### src/rtl/int_alu_exec_stage_pkg.sv
// -----------------------------------------------------------------------------
// alu_pkg
// Shared definitions for the integer ALU execute stage: opcode encoding,
// execute-FSM state type and the shift-opcode helper.
// -----------------------------------------------------------------------------
package alu_pkg;

    localparam int ALU_OP_W = 4;

    // Codes 10..15 are unassigned and flagged illegal by the execute stage.
    typedef enum logic [ALU_OP_W-1:0] {
        ALU_ADD  = 4'd0,
        ALU_SUB  = 4'd1,
        ALU_SLT  = 4'd2,
        ALU_SLTU = 4'd3,
        ALU_AND  = 4'd4,
        ALU_OR   = 4'd5,
        ALU_XOR  = 4'd6,
        ALU_SLL  = 4'd7,
        ALU_SRL  = 4'd8,
        ALU_SRA  = 4'd9
    } alu_op_t;

    typedef enum logic {
        IDLE  = 1'b0,
        SHIFT = 1'b1
    } exec_state_t;

    function automatic logic is_shift_op(input alu_op_t op);
        return op inside {ALU_SLL, ALU_SRL, ALU_SRA};
    endfunction

endpackage

### src/rtl/int_alu_exec_stage_if.sv
// -----------------------------------------------------------------------------
// int_alu_exec_stage_if
// Issue-side and writeback-side handshake bundle of the execute stage.
//   master : upstream/downstream environment (drives operation, out_ready)
//   slave  : execute stage (drives in_ready and the result register)
// Signals: in_valid/in_ready/in_op/in_a/in_b/in_tag,
//          out_valid/out_ready/out_result/out_tag/out_illegal
// -----------------------------------------------------------------------------
interface int_alu_exec_stage_if
    import alu_pkg::*;
#(
    parameter int N     = 32,
    parameter int TAG_W = 5
) ();

    logic                in_valid;
    logic                in_ready;
    logic [ALU_OP_W-1:0] in_op;
    logic [N-1:0]        in_a;
    logic [N-1:0]        in_b;
    logic [TAG_W-1:0]    in_tag;
    logic                out_valid;
    logic                out_ready;
    logic [N-1:0]        out_result;
    logic [TAG_W-1:0]    out_tag;
    logic                out_illegal;

    modport master (
        output in_valid, in_op, in_a, in_b, in_tag, out_ready,
        input  in_ready, out_valid, out_result, out_tag, out_illegal
    );

    modport slave (
        input  in_valid, in_op, in_a, in_b, in_tag, out_ready,
        output in_ready, out_valid, out_result, out_tag, out_illegal
    );

endinterface

### src/rtl/int_alu_exec_stage_shifter.sv
// -----------------------------------------------------------------------------
// int_serial_shifter
// One-bit-per-cycle shifter for SLL/SRL/SRA.
// Ports:
//   clk, rst    : clock, asynchronous active-high reset
//   i_start     : load operand/shamt/op (shamt must be non-zero)
//   i_operand   : value to shift
//   i_shamt     : shift amount
//   i_op        : ALU_SLL / ALU_SRL / ALU_SRA
//   o_busy      : a shift is in progress
//   o_done      : final step this cycle; o_result is the finished value
//   o_result    : working register shifted by one more bit
// -----------------------------------------------------------------------------
module int_serial_shifter
    import alu_pkg::*;
#(
    parameter int N = 32
) (
    input  logic                 clk,
    input  logic                 rst,
    input  logic                 i_start,
    input  logic [N-1:0]         i_operand,
    input  logic [$clog2(N)-1:0] i_shamt,
    input  alu_op_t              i_op,
    output logic                 o_busy,
    output logic                 o_done,
    output logic [N-1:0]         o_result
);
    localparam int SH_W = $clog2(N);

    logic [N-1:0]    r_work;
    logic [SH_W-1:0] r_count;
    alu_op_t         r_op;

    assign o_busy = (r_count != '0);
    // The owner captures o_result on the step where one bit remains.
    assign o_done = (r_count == SH_W'(1));

    // NOTE: every combinational output gets a default first so no path
    // through the case leaves it unassigned and infers a latch.
    always_comb begin
        o_result = r_work;
        case (r_op)
            ALU_SLL: o_result = {r_work[N-2:0], 1'b0};
            ALU_SRL: o_result = {1'b0, r_work[N-1:1]};
            ALU_SRA: o_result = {r_work[N-1], r_work[N-1:1]};
            default: o_result = r_work;
        endcase
    end

    // NOTE: state is updated with non-blocking assignments so every register
    // samples pre-edge values regardless of statement order.
    always_ff @(posedge clk or posedge rst) begin
        if (rst) begin
            r_work  <= '0;
            r_count <= '0;
            r_op    <= ALU_ADD;
        end else if (i_start) begin
            r_work  <= i_operand;
            r_count <= i_shamt;
            r_op    <= i_op;
        end else if (o_busy) begin
            r_work  <= o_result;
            r_count <= r_count - SH_W'(1);
        end
    end

endmodule

### src/rtl/int_alu_exec_stage.sv
// -----------------------------------------------------------------------------
// int_alu_exec_stage
// Integer execute stage: ADD/SUB/SLT/SLTU/AND/OR/XOR in one cycle, shifts
// either iteratively (default) or through a barrel shifter, result held in
// an output register until writeback takes it.
// Ports:
//   clk  : clock
//   rst  : asynchronous active-high reset
//   bus  : int_alu_exec_stage_if.slave (issue + writeback handshakes)
// Build option:
//   ALU_BARREL_SHIFT_EN : single-cycle barrel shifts, no SHIFT state.
// -----------------------------------------------------------------------------
module int_alu_exec_stage
    import alu_pkg::*;
#(
    parameter int N     = 32,
    parameter int TAG_W = 5
) (
    input logic                 clk,
    input logic                 rst,
    int_alu_exec_stage_if.slave bus
);
    localparam int SH_W = $clog2(N);

    alu_op_t          w_op;
    logic [SH_W-1:0]  w_shamt;
    logic             w_accept;
    logic [N-1:0]     w_alu_result;
    logic             w_illegal;

    logic             r_out_valid;
    logic [N-1:0]     r_out_result;
    logic [TAG_W-1:0] r_out_tag;
    logic             r_out_illegal;

    assign w_op     = alu_op_t'(bus.in_op);
    assign w_shamt  = bus.in_b[SH_W-1:0];
    assign w_accept = bus.in_valid && bus.in_ready;

    assign bus.out_valid   = r_out_valid;
    assign bus.out_result  = r_out_result;
    assign bus.out_tag     = r_out_tag;
    assign bus.out_illegal = r_out_illegal;

    always_comb begin
        w_alu_result = '0;
        w_illegal    = 1'b0;
        case (w_op)
            ALU_ADD:  w_alu_result = bus.in_a + bus.in_b;
            ALU_SUB:  w_alu_result = bus.in_a - bus.in_b;
            ALU_SLT:  w_alu_result = {{(N-1){1'b0}}, ($signed(bus.in_a) < $signed(bus.in_b))};
            ALU_SLTU: w_alu_result = {{(N-1){1'b0}}, (bus.in_a < bus.in_b)};
            ALU_AND:  w_alu_result = bus.in_a & bus.in_b;
            ALU_OR:   w_alu_result = bus.in_a | bus.in_b;
            ALU_XOR:  w_alu_result = bus.in_a ^ bus.in_b;
`ifdef ALU_BARREL_SHIFT_EN
            ALU_SLL:  w_alu_result = bus.in_a << w_shamt;
            ALU_SRL:  w_alu_result = bus.in_a >> w_shamt;
            ALU_SRA:  w_alu_result = $unsigned($signed(bus.in_a) >>> w_shamt);
`else
            // Only shamt==0 shifts complete here; the rest go to the shifter.
            ALU_SLL, ALU_SRL, ALU_SRA: w_alu_result = bus.in_a;
`endif
            default:  w_illegal = 1'b1;
        endcase
    end

`ifdef ALU_BARREL_SHIFT_EN

    assign bus.in_ready = !r_out_valid || bus.out_ready;

    always_ff @(posedge clk or posedge rst) begin
        if (rst) begin
            r_out_valid   <= 1'b0;
            r_out_result  <= '0;
            r_out_tag     <= '0;
            r_out_illegal <= 1'b0;
        end else if (w_accept) begin
            r_out_valid   <= 1'b1;
            r_out_result  <= w_alu_result;
            r_out_tag     <= bus.in_tag;
            r_out_illegal <= w_illegal;
        end else if (bus.out_ready) begin
            r_out_valid   <= 1'b0;
        end
    end

`else

    exec_state_t      r_state;
    logic [TAG_W-1:0] r_shift_tag;
    logic             w_start_shift;
    logic             w_shift_busy;
    logic             w_shift_done;
    logic [N-1:0]     w_shift_result;

    assign w_start_shift = w_accept && is_shift_op(w_op) && (w_shamt != '0);
    assign bus.in_ready  = (r_state == IDLE) && !w_shift_busy
                           && (!r_out_valid || bus.out_ready);

    int_serial_shifter #(.N(N)) u_shifter (
        .clk       (clk),
        .rst       (rst),
        .i_start   (w_start_shift),
        .i_operand (bus.in_a),
        .i_shamt   (w_shamt),
        .i_op      (w_op),
        .o_busy    (w_shift_busy),
        .o_done    (w_shift_done),
        .o_result  (w_shift_result)
    );

    always_ff @(posedge clk or posedge rst) begin
        if (rst) begin
            r_state       <= IDLE;
            r_shift_tag   <= '0;
            r_out_valid   <= 1'b0;
            r_out_result  <= '0;
            r_out_tag     <= '0;
            r_out_illegal <= 1'b0;
        end else begin
            // A later load in this block overrides the drain.
            if (r_out_valid && bus.out_ready) begin
                r_out_valid <= 1'b0;
            end
            case (r_state)
                IDLE: begin
                    if (w_start_shift) begin
                        r_shift_tag <= bus.in_tag;
                        r_state     <= SHIFT;
                    end else if (w_accept) begin
                        r_out_valid   <= 1'b1;
                        r_out_result  <= w_alu_result;
                        r_out_tag     <= bus.in_tag;
                        r_out_illegal <= w_illegal;
                    end
                end
                SHIFT: begin
                    // Output register is guaranteed empty: entry required it.
                    if (w_shift_done) begin
                        r_out_valid   <= 1'b1;
                        r_out_result  <= w_shift_result;
                        r_out_tag     <= r_shift_tag;
                        r_out_illegal <= 1'b0;
                        r_state       <= IDLE;
                    end
                end
                default: r_state <= IDLE;
            endcase
        end
    end

`endif

endmodule

### src/flat_wrapper.sv
// flat-port wrapper written by rule: the top's interface ports become plain ports
module int_alu_exec_stage_flat import alu_pkg::*;
#(
    parameter int N     = 32,
    parameter int TAG_W = 5
)
  (clk, rst, bus_in_valid, bus_in_op, bus_in_a, bus_in_b, bus_in_tag, bus_out_ready, bus_in_ready, bus_out_valid, bus_out_result, bus_out_tag, bus_out_illegal);
  int_alu_exec_stage_if #(.N(N), .TAG_W(TAG_W)) bus_i ();
  input logic clk;
  input logic rst;
  input wire logic [$bits(bus_i.in_valid)-1:0] bus_in_valid;
  input wire logic [$bits(bus_i.in_op)-1:0] bus_in_op;
  input wire logic [$bits(bus_i.in_a)-1:0] bus_in_a;
  input wire logic [$bits(bus_i.in_b)-1:0] bus_in_b;
  input wire logic [$bits(bus_i.in_tag)-1:0] bus_in_tag;
  input wire logic [$bits(bus_i.out_ready)-1:0] bus_out_ready;
  output wire logic [$bits(bus_i.in_ready)-1:0] bus_in_ready;
  output wire logic [$bits(bus_i.out_valid)-1:0] bus_out_valid;
  output wire logic [$bits(bus_i.out_result)-1:0] bus_out_result;
  output wire logic [$bits(bus_i.out_tag)-1:0] bus_out_tag;
  output wire logic [$bits(bus_i.out_illegal)-1:0] bus_out_illegal;
  assign bus_i.in_valid = bus_in_valid;
  assign bus_i.in_op = bus_in_op;
  assign bus_i.in_a = bus_in_a;
  assign bus_i.in_b = bus_in_b;
  assign bus_i.in_tag = bus_in_tag;
  assign bus_i.out_ready = bus_out_ready;
  assign bus_in_ready = bus_i.in_ready;
  assign bus_out_valid = bus_i.out_valid;
  assign bus_out_result = bus_i.out_result;
  assign bus_out_tag = bus_i.out_tag;
  assign bus_out_illegal = bus_i.out_illegal;
  int_alu_exec_stage #(.N(N), .TAG_W(TAG_W)) u_core (.clk(clk), .rst(rst), .bus(bus_i));
endmodule
### config.mk
export PLATFORM = ihp-sg13g2
export DESIGN_NAME = int_alu_exec_stage_flat
export DESIGN_NICKNAME = d
export VERILOG_FILES = /design/src/rtl/int_alu_exec_stage_pkg.sv /design/src/rtl/int_alu_exec_stage_if.sv /design/src/rtl/int_alu_exec_stage_shifter.sv /design/src/rtl/int_alu_exec_stage.sv /design/src/flat_wrapper.sv
export SDC_FILE = /design/constraint.sdc
export NUM_CORES = 1
export LEC_CHECK = 0
export BUFFER_PORTS_ARGS = -buffer_cell sg13g2_buf_2
export CAP_MARGIN = 20
export CORE_MARGIN = 20
export CORE_UTILIZATION = 50
export CTS_BUF_LIST = sg13g2_buf_4 sg13g2_buf_8 sg13g2_buf_16
export DETAILED_ROUTE_END_ITERATION = 12
export GPL_TIMING_DRIVEN = 1
export HOLD_SLACK_MARGIN = 0.15
export PLACE_DENSITY_LB_ADDON = 0.25
export REMOVE_ABC_BUFFERS = 1
export SETUP_SLACK_MARGIN = 0.05
export SLEW_MARGIN = 5
export SYNTH_ARGS = -nofsm -noshare
export SYNTH_HDL_FRONTEND = slang
export SYNTH_HIERARCHICAL = 1
export SYNTH_SLANG_ARGS = --single-unit
### constraint.sdc
create_clock -name clk -period 6.8 [get_ports clk]
set_input_delay 2.04 -clock clk [delete_from_list [all_inputs] [get_ports clk]]
set_output_delay 2.04 -clock clk [all_outputs]
set_load 0.05 [all_outputs]
==> results of run 1 <==
-- cells by family after synthesis --
kind of cell / share of synthesized area
DFF: 0.2432
xor gates and xnor gates: 0.05865
AOI/OAI and AO/OA: 0.2761
and+or+nand+nor: 0.2946
buffers and inverters: 0.1117
muxes: 0.01571
-- layout make-up --
| class | instances | area [um2] | share of cell area |
|---|---|---|---|
| timing repair buffer | 262 | 2112 | 0.1120 |
| inverter | 98 | 546.1 | 0.02897 |
| sequential | 86 | 4213 | 0.2235 |
| multi-input combinational | 1157 | 11180 | 0.5929 |
| clock inverter | 10 | 54.43 | 0.002887 |
| clock buffer | 17 | 749.3 | 0.03975 |
-- registers in the layout, summed over array words and instances, names as in the netlist --
name	flops
u_core/bus.out_tag	5
u_core/bus.out_illegal	1
u_core/u_shifter/r_count	5
u_core/bus.out_result	32
u_core/r_shift_tag	5
u_core/u_shifter/r_work	32
u_core/r_state	1
u_core/u_shifter/r_op	4
u_core/bus.out_valid	1
-- stage by stage --
stage | cells | utilization | setup slack, ns | hold slack [ns]
5_1_grt | 1630 | 0.5593 | 1.881 | 0.2952
3_3_place_gp | 1603 | 0.5355 | 1.930 | 0.2724
4_1_cts | 1630 | 0.5593 | 2.118 | 0.2845
6_report | 1630 | 0.5593 | 2.036 | 0.2790
3_5_place_dp | 1603 | 0.5355 | 1.829 | 0.2760
2_1_floorplan | 1341 | - | 1.577 | 0.2898
-- critical path: stages --
cell and delay, ns:
buf_2 0.11, a21o_1 0.15, a21oi_2 0.11, o21ai_1 0.16
a221oi_1 0.44, a21o_2 0.25, nand3_1 0.11, a221oi_1 0.43
a21oi_2 0.13, a21o_1 0.21, a221oi_1 0.24, a221oi_1 0.08
a21oi_1 0.13, xor2_1 0.15, a221oi_1 0.10, a21oi_1 0.08
-- cell usage in the layout, fill, tap and decap left out, types with 2 or more instances in the layout --
| cell type | synthesis | layout |
|---|---|---|
| a21oi_1 | 105 | 105 |
| nor4_1 | 6 | 6 |
| nand2_1 | 160 | 160 |
| mux2_1 | 15 | 15 |
| o21ai_1 | 225 | 225 |
| buf_2 | 22 | 116 |
| nand3_1 | 51 | 51 |
| or4_1 | 2 | 2 |
| nand2b_1 | 44 | 44 |
| nor2b_1 | 21 | 21 |
| inv_1 | 97 | 107 |
| dfrbpq_1 | 86 | 86 |
| and4_1 | 5 | 5 |
| or2_1 | 14 | 14 |
| a22oi_1 | 23 | 23 |
| a21oi_2 | 6 | 6 |
| a21o_2 | 2 | 2 |
| nand4_1 | 7 | 7 |
| nand3b_1 | 4 | 4 |
| or3_1 | 5 | 5 |
| a221oi_1 | 64 | 64 |
| buf_1 | 97 | 146 |
| xor2_1 | 15 | 15 |
| xnor2_1 | 55 | 55 |
| nor3_1 | 93 | 93 |
| and2_1 | 29 | 29 |
| a21o_1 | 39 | 39 |
| buf_16 | 0 | 16 |
| and3_1 | 7 | 7 |
| nor2_1 | 156 | 156 |
| nor4_2 | 3 | 3 |
-- worst paths after layout --
path                                                      endpoint
setup reg to reg           u_core/u_shifter/r_work[17]$_DFFE_PP0P_
min in group asynchronous        u_core/bus.out_tag[2]$_DFFE_PP0P_
hold reg to reg              u_core/bus.out_result[28]$_DFFE_PP0P_
setup / recovery             u_core/bus.out_result[30]$_DFFE_PP0P_
max in group asynchronous    u_core/bus.out_result[15]$_DFFE_PP0P_
hold / removal               u_core/bus.out_result[28]$_DFFE_PP0P_
-- routing by layer --
layer,track usage,vias to the layer above
Metal5,0,-
Metal4,0.006184,13
Metal3,0.1911,462
Metal2,0.2657,5114
Metal1,-,5461
-- report_power, final --
part	switching (mW)	internal [mW]	total [mW]
Sequential	0.0545	0.969	1.02
Clock	0.179	0.357	0.537
Combinational	0.729	0.343	1.07
==> Implementation_results.wiki, run 1 <==
{| class="wikitable"
! Metric !! Value
|-
| CTS-repair resized insts || 0
|-
| Worst setup path startpoint || bus_in_a[0]
|-
| Number of antenna violations at the first check in global routing || 0
|-
| Clock tree root buffer cell || buf_8
|-
| Cts-stage hold buffer count || 0
|-
| Sum of routed wire length over all layers || 44580 um
|-
| Maximum level of the CTS H-tree || 4
|-
| Longest Clk Path Bufs || 2
|-
| Arrival time at the worst endpoint || 4.94 ns
|-
| Total cell area at the placement stage || 18050 um2
|-
| Number of DRC violations after detailed routing || 0
|-
| Max Fclk || 209.9 MHz
|-
| Crit path capture type || flop
|-
| Ratio of routed vias to standard cells || 6.779
|-
| # port buffers || 116
|-
| Placeable core region || 33700 um2
|-
| Worst-path clk slew || 0.03 ns
|-
| Distinct cell type count of the synthesized netlist || 34
|-
| Worst hold path depth || 2
|-
| Count of buffers added by post-CTS timing repair for setup || 0
|-
| Top Layer Used || Metal5
|-
| Kind of critical path || in -> reg
|-
| Metal2 routed wirelength after detailed routing || just over 20000 um
|-
| Largest net degree at the start of global routing || 17
|-
| Crit Path Max Fanout || 8
|-
| Via count of the first global-routing pass || 10760
|-
| Most frequent cell after synthesis || o21ai_1
|-
| Worst slew margin relative to its limit || 0.7487
|-
| Leakage power || 1006 nW
|-
| Overall die height || 226.2 um
|-
| Post-synthesis sequential element count || 86
|-
| Antenna diode count || 0
|-
| Number of inserted filler cells in the final layout || ~2000
|-
| Routed length on Metal4 || 2958 um
|-
| VDD IR-drop max || approximately 0.0063 V
|-
| Worst Setup Start Kind || input pin
|-
| Most area-consuming cells after synthesis || dfrbpq_1 24%, o21ai_1 12%, nand2_1 6.7%
|-
| Number of maximum-capacitance violations || 0
|-
| Number of detailed-routing iterations run before antenna repair || 5
|-
| Width of the die || 226.2 um
|-
| Total routing resource utilization after global routing || 0.1136
|-
| Final Total Pwr || roughly 2.6 mW
|-
| Leading cell types by count after synthesis || 225 x o21ai_1, 160 x nand2_1, 156 x nor2_1, 105 x a21oi_1
|-
| Residual overflow from global routing || 0
|-
| Reg2reg path depth || 13
|-
| Number of well taps || 0
|-
| Clock skew || between 0.01 and 0.015 ns
|-
| Average cell area after synthesis || about 12 um2
|-
| Violated checks || fanout limit
|-
| Layout overhead on the synthesized area || 8.807%
|-
| Number of warnings printed during yosys synthesis || 5
|-
| Slew Limit Fails || 0
|-
| Wire length per cell after detailed routing || 27.35 um
|-
| Sinks on the clock net || 86
|-
| # rows || 48
|-
| Post-synthesis instance total || roughly 1500
|-
| Post-route cell area || roughly 19000 um2
|-
| Worst slew pin tran || 0.6302 ns
|-
| Count of pins on the block boundary || between 100 and 150
|-
| Full die area || 51140 um2
|-
| Part of the Yosys area used for sequential elements || 0.2432
|-
| Netlist area before placement || 17330 um2
|-
| Portion of the clock cycle consumed by the worst path in the final layout || 0.7006
|-
| Number of max-fanout violations in the final report || 1
|-
| Post-route minimum period || roughly 4.8 ns
|-
| Power density over cell area || 139.7 nW/um2
|-
| Metal3 Routed Length || around 21000 um
|-
| Layout Nets || around 1700
|-
| Unrepaired setup endpoints after global routing || no
|-
| Total number of vias || 11050
|-
| Number of buffers added by the clock tree synthesis step || 17
|-
| Cell taking the most area after synthesis || dfrbpq_1
|-
| Startpoint of the most critical register-to-register path || u_core/u_shifter/r_count[0]$_DFFE_PP0P_
|-
| First-pass GRT wire length || 69240 um
|-
| Post-synth top area share || 0.2432
|-
| Final number of hold-violating endpoints || 0
|-
| Run status || complete, but fails checks
|-
| Starting DRC count in detailed routing || 760
|-
| Initial standard-cell utilization of the core || 0.5141
|-
| Total negative slack || 0 ns
|-
| Startpoint of the worst hold path || u_core/bus.out_result[28]$_DFFE_PP0P_
|-
| Worst hold path class || reg -> reg
|-
| Remaining number of nets flagged by the antenna check after routing || 0
|-
| Ys flop type || dfrbpq_1
|-
| CP required || 6.98 ns
|-
| Fraction of final layout cells sized beyond drive strength 1 || 0.08957
|-
| Setup slack of the most critical reg-to-reg path || 4.06 ns
|-
| Final setup vio count || 0
|-
| DP HPWL || 35140 um
|-
| TritonCTS clock tree || built
|-
| Source-to-sink clock delay at the later pin of the worst-skew pair || roughly 0.30 ns
|-
| RD Place Congestion || 0.5249
|}
Power figures use the tool's default switching activity.
==> run 2: changes to the inputs <==
==> constraint.sdc (replaced) <==
create_clock -name clk -period 4.8 [get_ports clk]
set_input_delay 1.44 -clock clk [delete_from_list [all_inputs] [get_ports clk]]
set_output_delay 1.44 -clock clk [all_outputs]
set_load 0.05 [all_outputs]
==> run 2 against run 1 <==
  * The flow still finishes with violations (fanout limit)
  * Clock skew fell by 0.0053 ns
  * Via count rose by 0.31%
  * Register-to-register slack got worse by 2.1 ns
  * Sequential power rose by 42%
  * Die area did not move
  * Total power rose by 42%
  * Cell count rose by 0.25%
  * Clock power rose by 42%
  * Worst hold slack improved by 0.00092 ns
  * Worst setup slack got worse by 1.4 ns
  * Sequential cell count did not move
  * Cell area rose by 0.19%
  * Largest cell class unchanged
  * Highest routed layer unchanged
==> Implementation_results.wiki, run 2 (same netlist as run 1, synthesis figures left out) <==
{| class="wikitable"
! Metric !! Value
|-
| Run status || complete, but fails checks
|-
| Violated checks || fanout limit
|-
| Metal2 Use GR || 0.2749
|-
| Slew Limit Fails || 0
|-
| Via count of the first global-routing pass || 10540
|-
| Residual overflow from global routing || 0
|-
| Number of detailed-routing iterations run before antenna repair || 4
|-
| Largest net degree at the start of global routing || 17
|-
| Leakage power || 1002 nW
|-
| Count of buffers added by post-CTS timing repair for setup || 0
|-
| Sum of routed wire length over all layers || 44730 um
|-
| Width of the die || roughly 230 um
|-
| Layout overhead on the synthesized area || 9.017%
|-
| Startpoint of the worst hold path || u_core/bus.out_result[14]$_DFFE_PP0P_
|-
| RD Place Congestion || 0.5199
|-
| Wire length per cell after detailed routing || around 27 um
|-
| Top Usage Layer GRT || Metal2
|-
| Worst slack, placed || 0.4135 ns
|-
| Cts-stage hold buffer count || 0
|-
| Post-Place Cells || ~1600
|-
| Final number of hold-violating endpoints || 0
|-
| Clock tree root buffer cell || buf_8
|-
| Startpoint of the most critical register-to-register path || u_core/u_shifter/r_count[0]$_DFFE_PP0P_
|-
| Number of well taps || 0
|-
| Worst hold path depth || 2
|-
| Worst-path clk slew || about 0.030 ns
|-
| Overall die height || between 200 and 250 um
|-
| First-pass GRT wire length || 68950 um
|-
| Power density over cell area || 197.5 nW/um2
|-
| Layout Nets || 1703
|-
| Number of maximum-capacitance violations || 0
|-
| Count of pins on the block boundary || 117
|-
| TritonCTS clock tree || built
|-
| Crit Path Max Fanout || 7
|-
| Final Total Pwr || 3.730 mW
|-
| Most common cell after layout, fill and taps aside || o21ai_1
|-
| Number of buffers added by the clock tree synthesis step || 17
|-
| Ratio of routed vias to standard cells || 6.783
|-
| Longest Clk Path Bufs || 2
|-
| Placeable core region || approximately 34000 um2
|-
| Remaining number of nets flagged by the antenna check after routing || 0
|-
| # rows || 48
|-
| Worst reg2reg path endpoint || u_core/u_shifter/r_work[17]$_DFFE_PP0P_
|-
| Worst slew pin tran || 0.7176 ns
|-
| Worst setup margin || 0.6714 ns
|-
| Fraction of final layout cells sized beyond drive strength 1 || 0.08996
|-
| Kind of critical path || in -> reg
|-
| Crit path capture type || flop
|-
| CTS-repair resized insts || 0
|-
| Number of DRC violations after detailed routing || 0
|-
| # port buffers || 116
|-
| Total negative slack || 0 ns
|-
| Most used cells in the layout excluding fill and tap cells || 225 x o21ai_1, 160 x nand2_1, 156 x nor2_1
|-
| Hold Path Sink || u_core/bus.out_result[14]$_DFFE_PP0P_
|-
| Reg2reg path depth || 13
|-
| Sinks on the clock net || 86
|-
| VDD IR-drop max || 0.01094 V
|-
| Portion of the clock cycle consumed by the worst path in the final layout || 0.8601
|-
| CP required || 4.98 ns
|-
| Max Fclk || 242.2 MHz
|-
| Setup slack of the most critical reg-to-reg path || 2.00 ns
|-
| Starting DRC count in detailed routing || ~710
|-
| Grt Metal3 use || 0.1894
|-
| Unrepaired setup endpoints after global routing || no
|-
| Worst hold path class || reg -> reg
|-
| Antenna diode count || 0
|-
| Post-route core utilization || 0.5604
|-
| Number of max-fanout violations in the final report || 1
|-
| Metal4 Use GR || 0.0004294
|-
| DP HPWL || between 30000 and 40000 um
|-
| Total routing resource utilization after global routing || 0.1139
|-
| Number of antenna violations at the first check in global routing || 0
|-
| Clock skew || 0.006510 ns
|-
| Worst slew margin relative to its limit || 0.7138
|-
| Maximum level of the CTS H-tree || 4
|-
| Arrival time at the worst endpoint || roughly 4.3 ns
|-
| Worst Setup Start Kind || input pin
|-
| Initial standard-cell utilization of the core || 0.5141
|-
| Non-filler cells in the finished layout || 1634
|-
| Full die area || a little over 50000 um2
|-
| Source-to-sink clock delay at the later pin of the worst-skew pair || 0.30 ns
|-
| Post-route minimum period || about 4.1 ns
|-
| Final setup vio count || 0
|-
| Total number of vias || 11080
|}
run 2: cell count changes in the layout (fill, tap and decap cells not counted):
cell   before  now
buf_1     146  149
buf_4       0    1
run 2: metal layers:
layer	routed length, um	part of all wire
Metal4	2407	0.054
Metal5	31	0.00069
Metal3	21080	0.47
Metal2	21210	0.47
run 2: stage by stage:
stage          hold slack [ns]  instance area, um2
2_1_floorplan           0.2898               15940
3_5_place_dp            0.2750               18080
4_1_cts                 0.2845               18890
3_3_place_gp            0.2715               18080
6_report                0.2799               18890
5_1_grt                 0.3039               18890
run 2: how the worst max path moves through the flow:
stage | startpoint | slack [ns] | endpoint | cells past startpoint
detailed placement | bus_in_b[0] | 0.41 | u_core/bus.out_result[30]$_DFFE_PP0P_ | 17
global placement | bus_in_b[0] | 0.50 | u_core/bus.out_result[30]$_DFFE_PP0P_ | 17
floorplan | bus_out_ready | 0.18 | u_core/bus.out_result[31]$_DFFE_PP0P_ | 10
global route | bus_in_b[0] | 0.47 | u_core/bus.out_result[30]$_DFFE_PP0P_ | 17
CTS | bus_in_b[0] | 0.73 | u_core/bus.out_result[31]$_DFFE_PP0P_ | 17
finish | bus_in_b[0] | 0.67 | u_core/bus.out_result[31]$_DFFE_PP0P_ | 17
run 2: layout make-up:
type / instances / area [um2]
Clock buffer: 17 / 749.3
Clock inverter: 10 / 54.43
Fill cell: 2051 / 14820
Inverter: 98 / 546.1
Multi-Input combinational cell: 1157 / 11180
Sequential cell: 86 / 4213
Timing Repair Buffer: 266 / 2148
run 2: critical path, cell delays in order:
cell      delay, ns
buf_2          0.07
buf_1          0.13
a21o_1         0.14
a21oi_2        0.11
o21ai_1        0.15
a221oi_1       0.42
a21o_2         0.26
nand3_1        0.11
a221oi_1       0.40
a21oi_2        0.12
a21o_1         0.21
a221oi_1       0.24
a21oi_2        0.09
a221oi_1       0.15
or3_1          0.12
nand3b_1       0.09
nand4_1        0.06
run 2: report_power, final:
group          switching [mW]  total [mW]  internal [mW]
clock                   0.257       0.764          0.505
sequential             0.0782        1.45           1.37
combinational            1.03        1.52          0.485
total                    1.37        3.73           2.36
==> run 3: changes to the inputs <==
--- a/config.mk
+++ b/config.mk
@@ -5,12 +5,12 @@
 export SDC_FILE = /design/constraint.sdc
 export NUM_CORES = 1
 export LEC_CHECK = 0
-export BUFFER_PORTS_ARGS = -buffer_cell sg13g2_buf_2
 export CAP_MARGIN = 20
 export CORE_MARGIN = 20
 export CORE_UTILIZATION = 50
 export CTS_BUF_LIST = sg13g2_buf_4 sg13g2_buf_8 sg13g2_buf_16
 export DETAILED_ROUTE_END_ITERATION = 12
+export DONT_BUFFER_PORTS = 1
 export GPL_TIMING_DRIVEN = 1
 export HOLD_SLACK_MARGIN = 0.15
 export PLACE_DENSITY_LB_ADDON = 0.25
==> constraint.sdc (replaced) <==
create_clock -name clk -period 4.8 [get_ports clk]
set_input_delay 0.48 -clock clk [delete_from_list [all_inputs] [get_ports clk]]
set_output_delay 0.48 -clock clk [all_outputs]
set_load 0.05 [all_outputs]
==> run 3 against run 2 <==
  * The flow still finishes with violations (fanout limit)
  * Combinational power is 25% lower
  * Cell count is 10% lower
  * Worst hold slack better by 0.015 ns
  * Global-route usage hardly changed
  * Sequential cell count stayed put
  * Die area stayed put
  * Sequential power is 16% higher
  * Largest power group is now sequential cells
==> Implementation_results.wiki, run 3 (same netlist as run 1, synthesis figures left out) <==
{| class="wikitable"
! Metric !! Value
|-
| Total area of sequential cells || 4213 um2
|-
| Number of maximum-capacitance violations || 0
|-
| Portion of the clock cycle consumed by the worst path in the final layout || 0.6413
|-
| RD Place Congestion || roughly 0.5
|-
| Longest Clk Path Bufs || 2
|-
| Layout overhead on the synthesized area || 0.7647%
|-
| Number of buffers added by the clock tree synthesis step || 17
|-
| # rows || between 40 and 50
|-
| Total number of vias || 10460
|-
| Violated checks || fanout limit
|-
| Post-route core utilization || 0.5180
|-
| VDD IR-drop max || 0.003110 V
|-
| CTS-repair resized insts || 0
|-
| Number of inserted filler cells in the final layout || 2085
|-
| Count of pins on the block boundary || 117
|-
| Final setup vio count || 0
|-
| Placeable core region || 33700 um2
|-
| Wire length per cell after detailed routing || approximately 30 um
|-
| Post-route minimum period || 3.078 ns
|-
| Number of max-fanout violations in the final report || 1
|-
| Worst setup path startpoint || u_core/u_shifter/r_count[0]$_DFFE_PP0P_
|-
| Width of the die || 226.2 um
|-
| Kind of critical path || reg -> reg
|-
| First-pass GRT wire length || 68660 um
|-
| Antenna diode count || 0
|-
| Sum of routed wire length over all layers || 44510 um
|-
| Starting DRC count in detailed routing || 763
|-
| Arrival time at the worst endpoint || about 3.3 ns
|-
| Crit path capture type || flop
|-
| Worst slew pin tran || 0.8146 ns
|-
| Full die area || 51140 um2
|-
| Total negative slack || 0 ns
|-
| Number of well taps || 0
|-
| Sinks on the clock net || 86
|-
| Maximum level of the CTS H-tree || 4
|-
| Leakage power || 1073 nW
|-
| Power density over cell area || 204.8 nW/um2
|-
| Most used cells in the layout excluding fill and tap cells || 225 x o21ai_1, 160 x nand2_1, 156 x nor2_1
|-
| Most common cell after layout, fill and taps aside || o21ai_1
|-
| Overall die height || 226.2 um
|-
| Worst-path clk slew || about 0.03 ns
|-
| Via count of the first global-routing pass || 10180
|-
| Ratio of routed vias to standard cells || 7.131
|-
| Residual overflow from global routing || 0
|-
| Max Fclk || 324.9 MHz
|-
| Layout Nets || roughly 1500
|-
| Fraction of final layout cells sized beyond drive strength 1 || 0.02045
|-
| Clock tree root buffer cell || buf_8
|-
| Largest net degree at the start of global routing || 69
|-
| Setup slack of the most critical reg-to-reg path || 1.72 ns
|-
| Multi-input logic area || 11180 um2
|-
| Run status || complete, but fails checks
|-
| Crit Path Max Fanout || 8
|-
| Worst reg2reg path endpoint || u_core/bus.out_result[31]$_DFFE_PP0P_
|-
| # port buffers || 0
|-
| Slew Limit Fails || 0
|-
| Total routing resource utilization after global routing || 0.1140
|-
| TritonCTS clock tree || built
|-
| Unrepaired setup endpoints after global routing || no
|-
| Cts-stage hold buffer count || 0
|-
| Initial standard-cell utilization of the core || 0.5141
|-
| Clock skew || 0.01832 ns
|-
| CP required || 4.97 ns
|-
| Number of antenna violations at the first check in global routing || 0
|-
| DP HPWL || between 30000 and 40000 um
|-
| Final number of hold-violating endpoints || 0
|-
| Remaining number of nets flagged by the antenna check after routing || 0
|-
| Startpoint of the most critical register-to-register path || u_core/u_shifter/r_count[0]$_DFFE_PP0P_
|-
| Worst hold path class || in -> reg
|-
| Count of buffers added by post-CTS timing repair for setup || 0
|-
| Capturing instance or port of the critical path || u_core/bus.out_result[31]$_DFFE_PP0P_
|-
| Number of DRC violations after detailed routing || 0
|-
| Reg2reg path depth || 15
|-
| Worst Setup Start Kind || flop
|-
| Worst slack on hold paths || 0.2953 ns
|-
| Final Total Pwr || 3.575 mW
|-
| Worst slew margin relative to its limit || 0.6751
|-
| Number of detailed-routing iterations run before antenna repair || 4
|-
| Source-to-sink clock delay at the later pin of the worst-skew pair || 0.31 ns
|}
## run 3: cell types whose count changed in the layout (fill, tap and decap cells not counted), sizes merged
cell	before	now
buf	283	116
## run 3: worst min-delay path by stage
stage / startpoint / to / slack, ns / cells after the start
final: bus_in_b[3] / u_core/u_shifter/r_count[3]$_DFFE_PP0P_ / 0.30 / 2
after floorplan: u_core/u_shifter/r_op[0]$_DFFE_PP0P_ / u_core/u_shifter/r_op[0]$_DFFE_PP0P_ / 0.29 / 2
after detailed placement: u_core/r_shift_tag[4]$_DFFE_PP0P_ / u_core/r_shift_tag[4]$_DFFE_PP0P_ / 0.31 / 1
after CTS: bus_in_b[1] / u_core/u_shifter/r_count[1]$_DFFE_PP0P_ / 0.27 / 2
after global placement: u_core/r_shift_tag[1]$_DFFE_PP0P_ / u_core/r_shift_tag[1]$_DFFE_PP0P_ / 0.31 / 1
after global routing: bus_in_b[1] / u_core/u_shifter/r_count[1]$_DFFE_PP0P_ / 0.26 / 2
## run 3: through the flow
step           std cells  worst slack [ns]  instance area, um2
2_1_floorplan       1341            0.6530               15940
4_1_cts             1467             1.729               17460
5_1_grt             1467             1.438               17460
3_5_place_dp        1440             1.572               16650
6_report            1467             1.722               17460
3_3_place_gp        1440             1.627               16650
## run 3: where the power goes
part	switching (mW)	internal [mW]	total, mW
registers	0.301	1.37	1.68
logic	0.742	0.400	1.14
clock network	0.250	0.506	0.756
## run 3: area by class of cell
class / instances / share of cell area
repair buffers: 99 / 0.04116
clock inverters: 10 / 0.003118
clock buffers: 17 / 0.04292
inverters: 98 / 0.03128
flip-flops and latches: 86 / 0.2413
multi-input cells: 1157 / 0.6402
## run 3: routing by layer
layer / wire [um] / GRT usage / share of wire / up-vias
Metal5: 12 / 0 / 0.00027 / -
Metal4: 2811 / 0.007816 / 0.063 / 4
Metal3: 21200 / 0.1928 / 0.48 / 424
Metal2: 20490 / 0.2637 / 0.46 / 4913
Metal1: - / - / - / 5120
## run 3: critical path, cell delays in order (launching register included)
cell and delay, ns:
dfrbpq_1 0.21, nor4_2 0.24, and2_1 0.31, inv_8 0.06, nor3_1 0.64, and4_1 0.32, buf_1 0.20, buf_1 0.25
a21oi_1 0.13, and2_1 0.11, a21oi_1 0.08, nor2_1 0.06, nand2_1 0.07, nor2b_1 0.05, a221oi_1 0.09, nand4_1 0.12
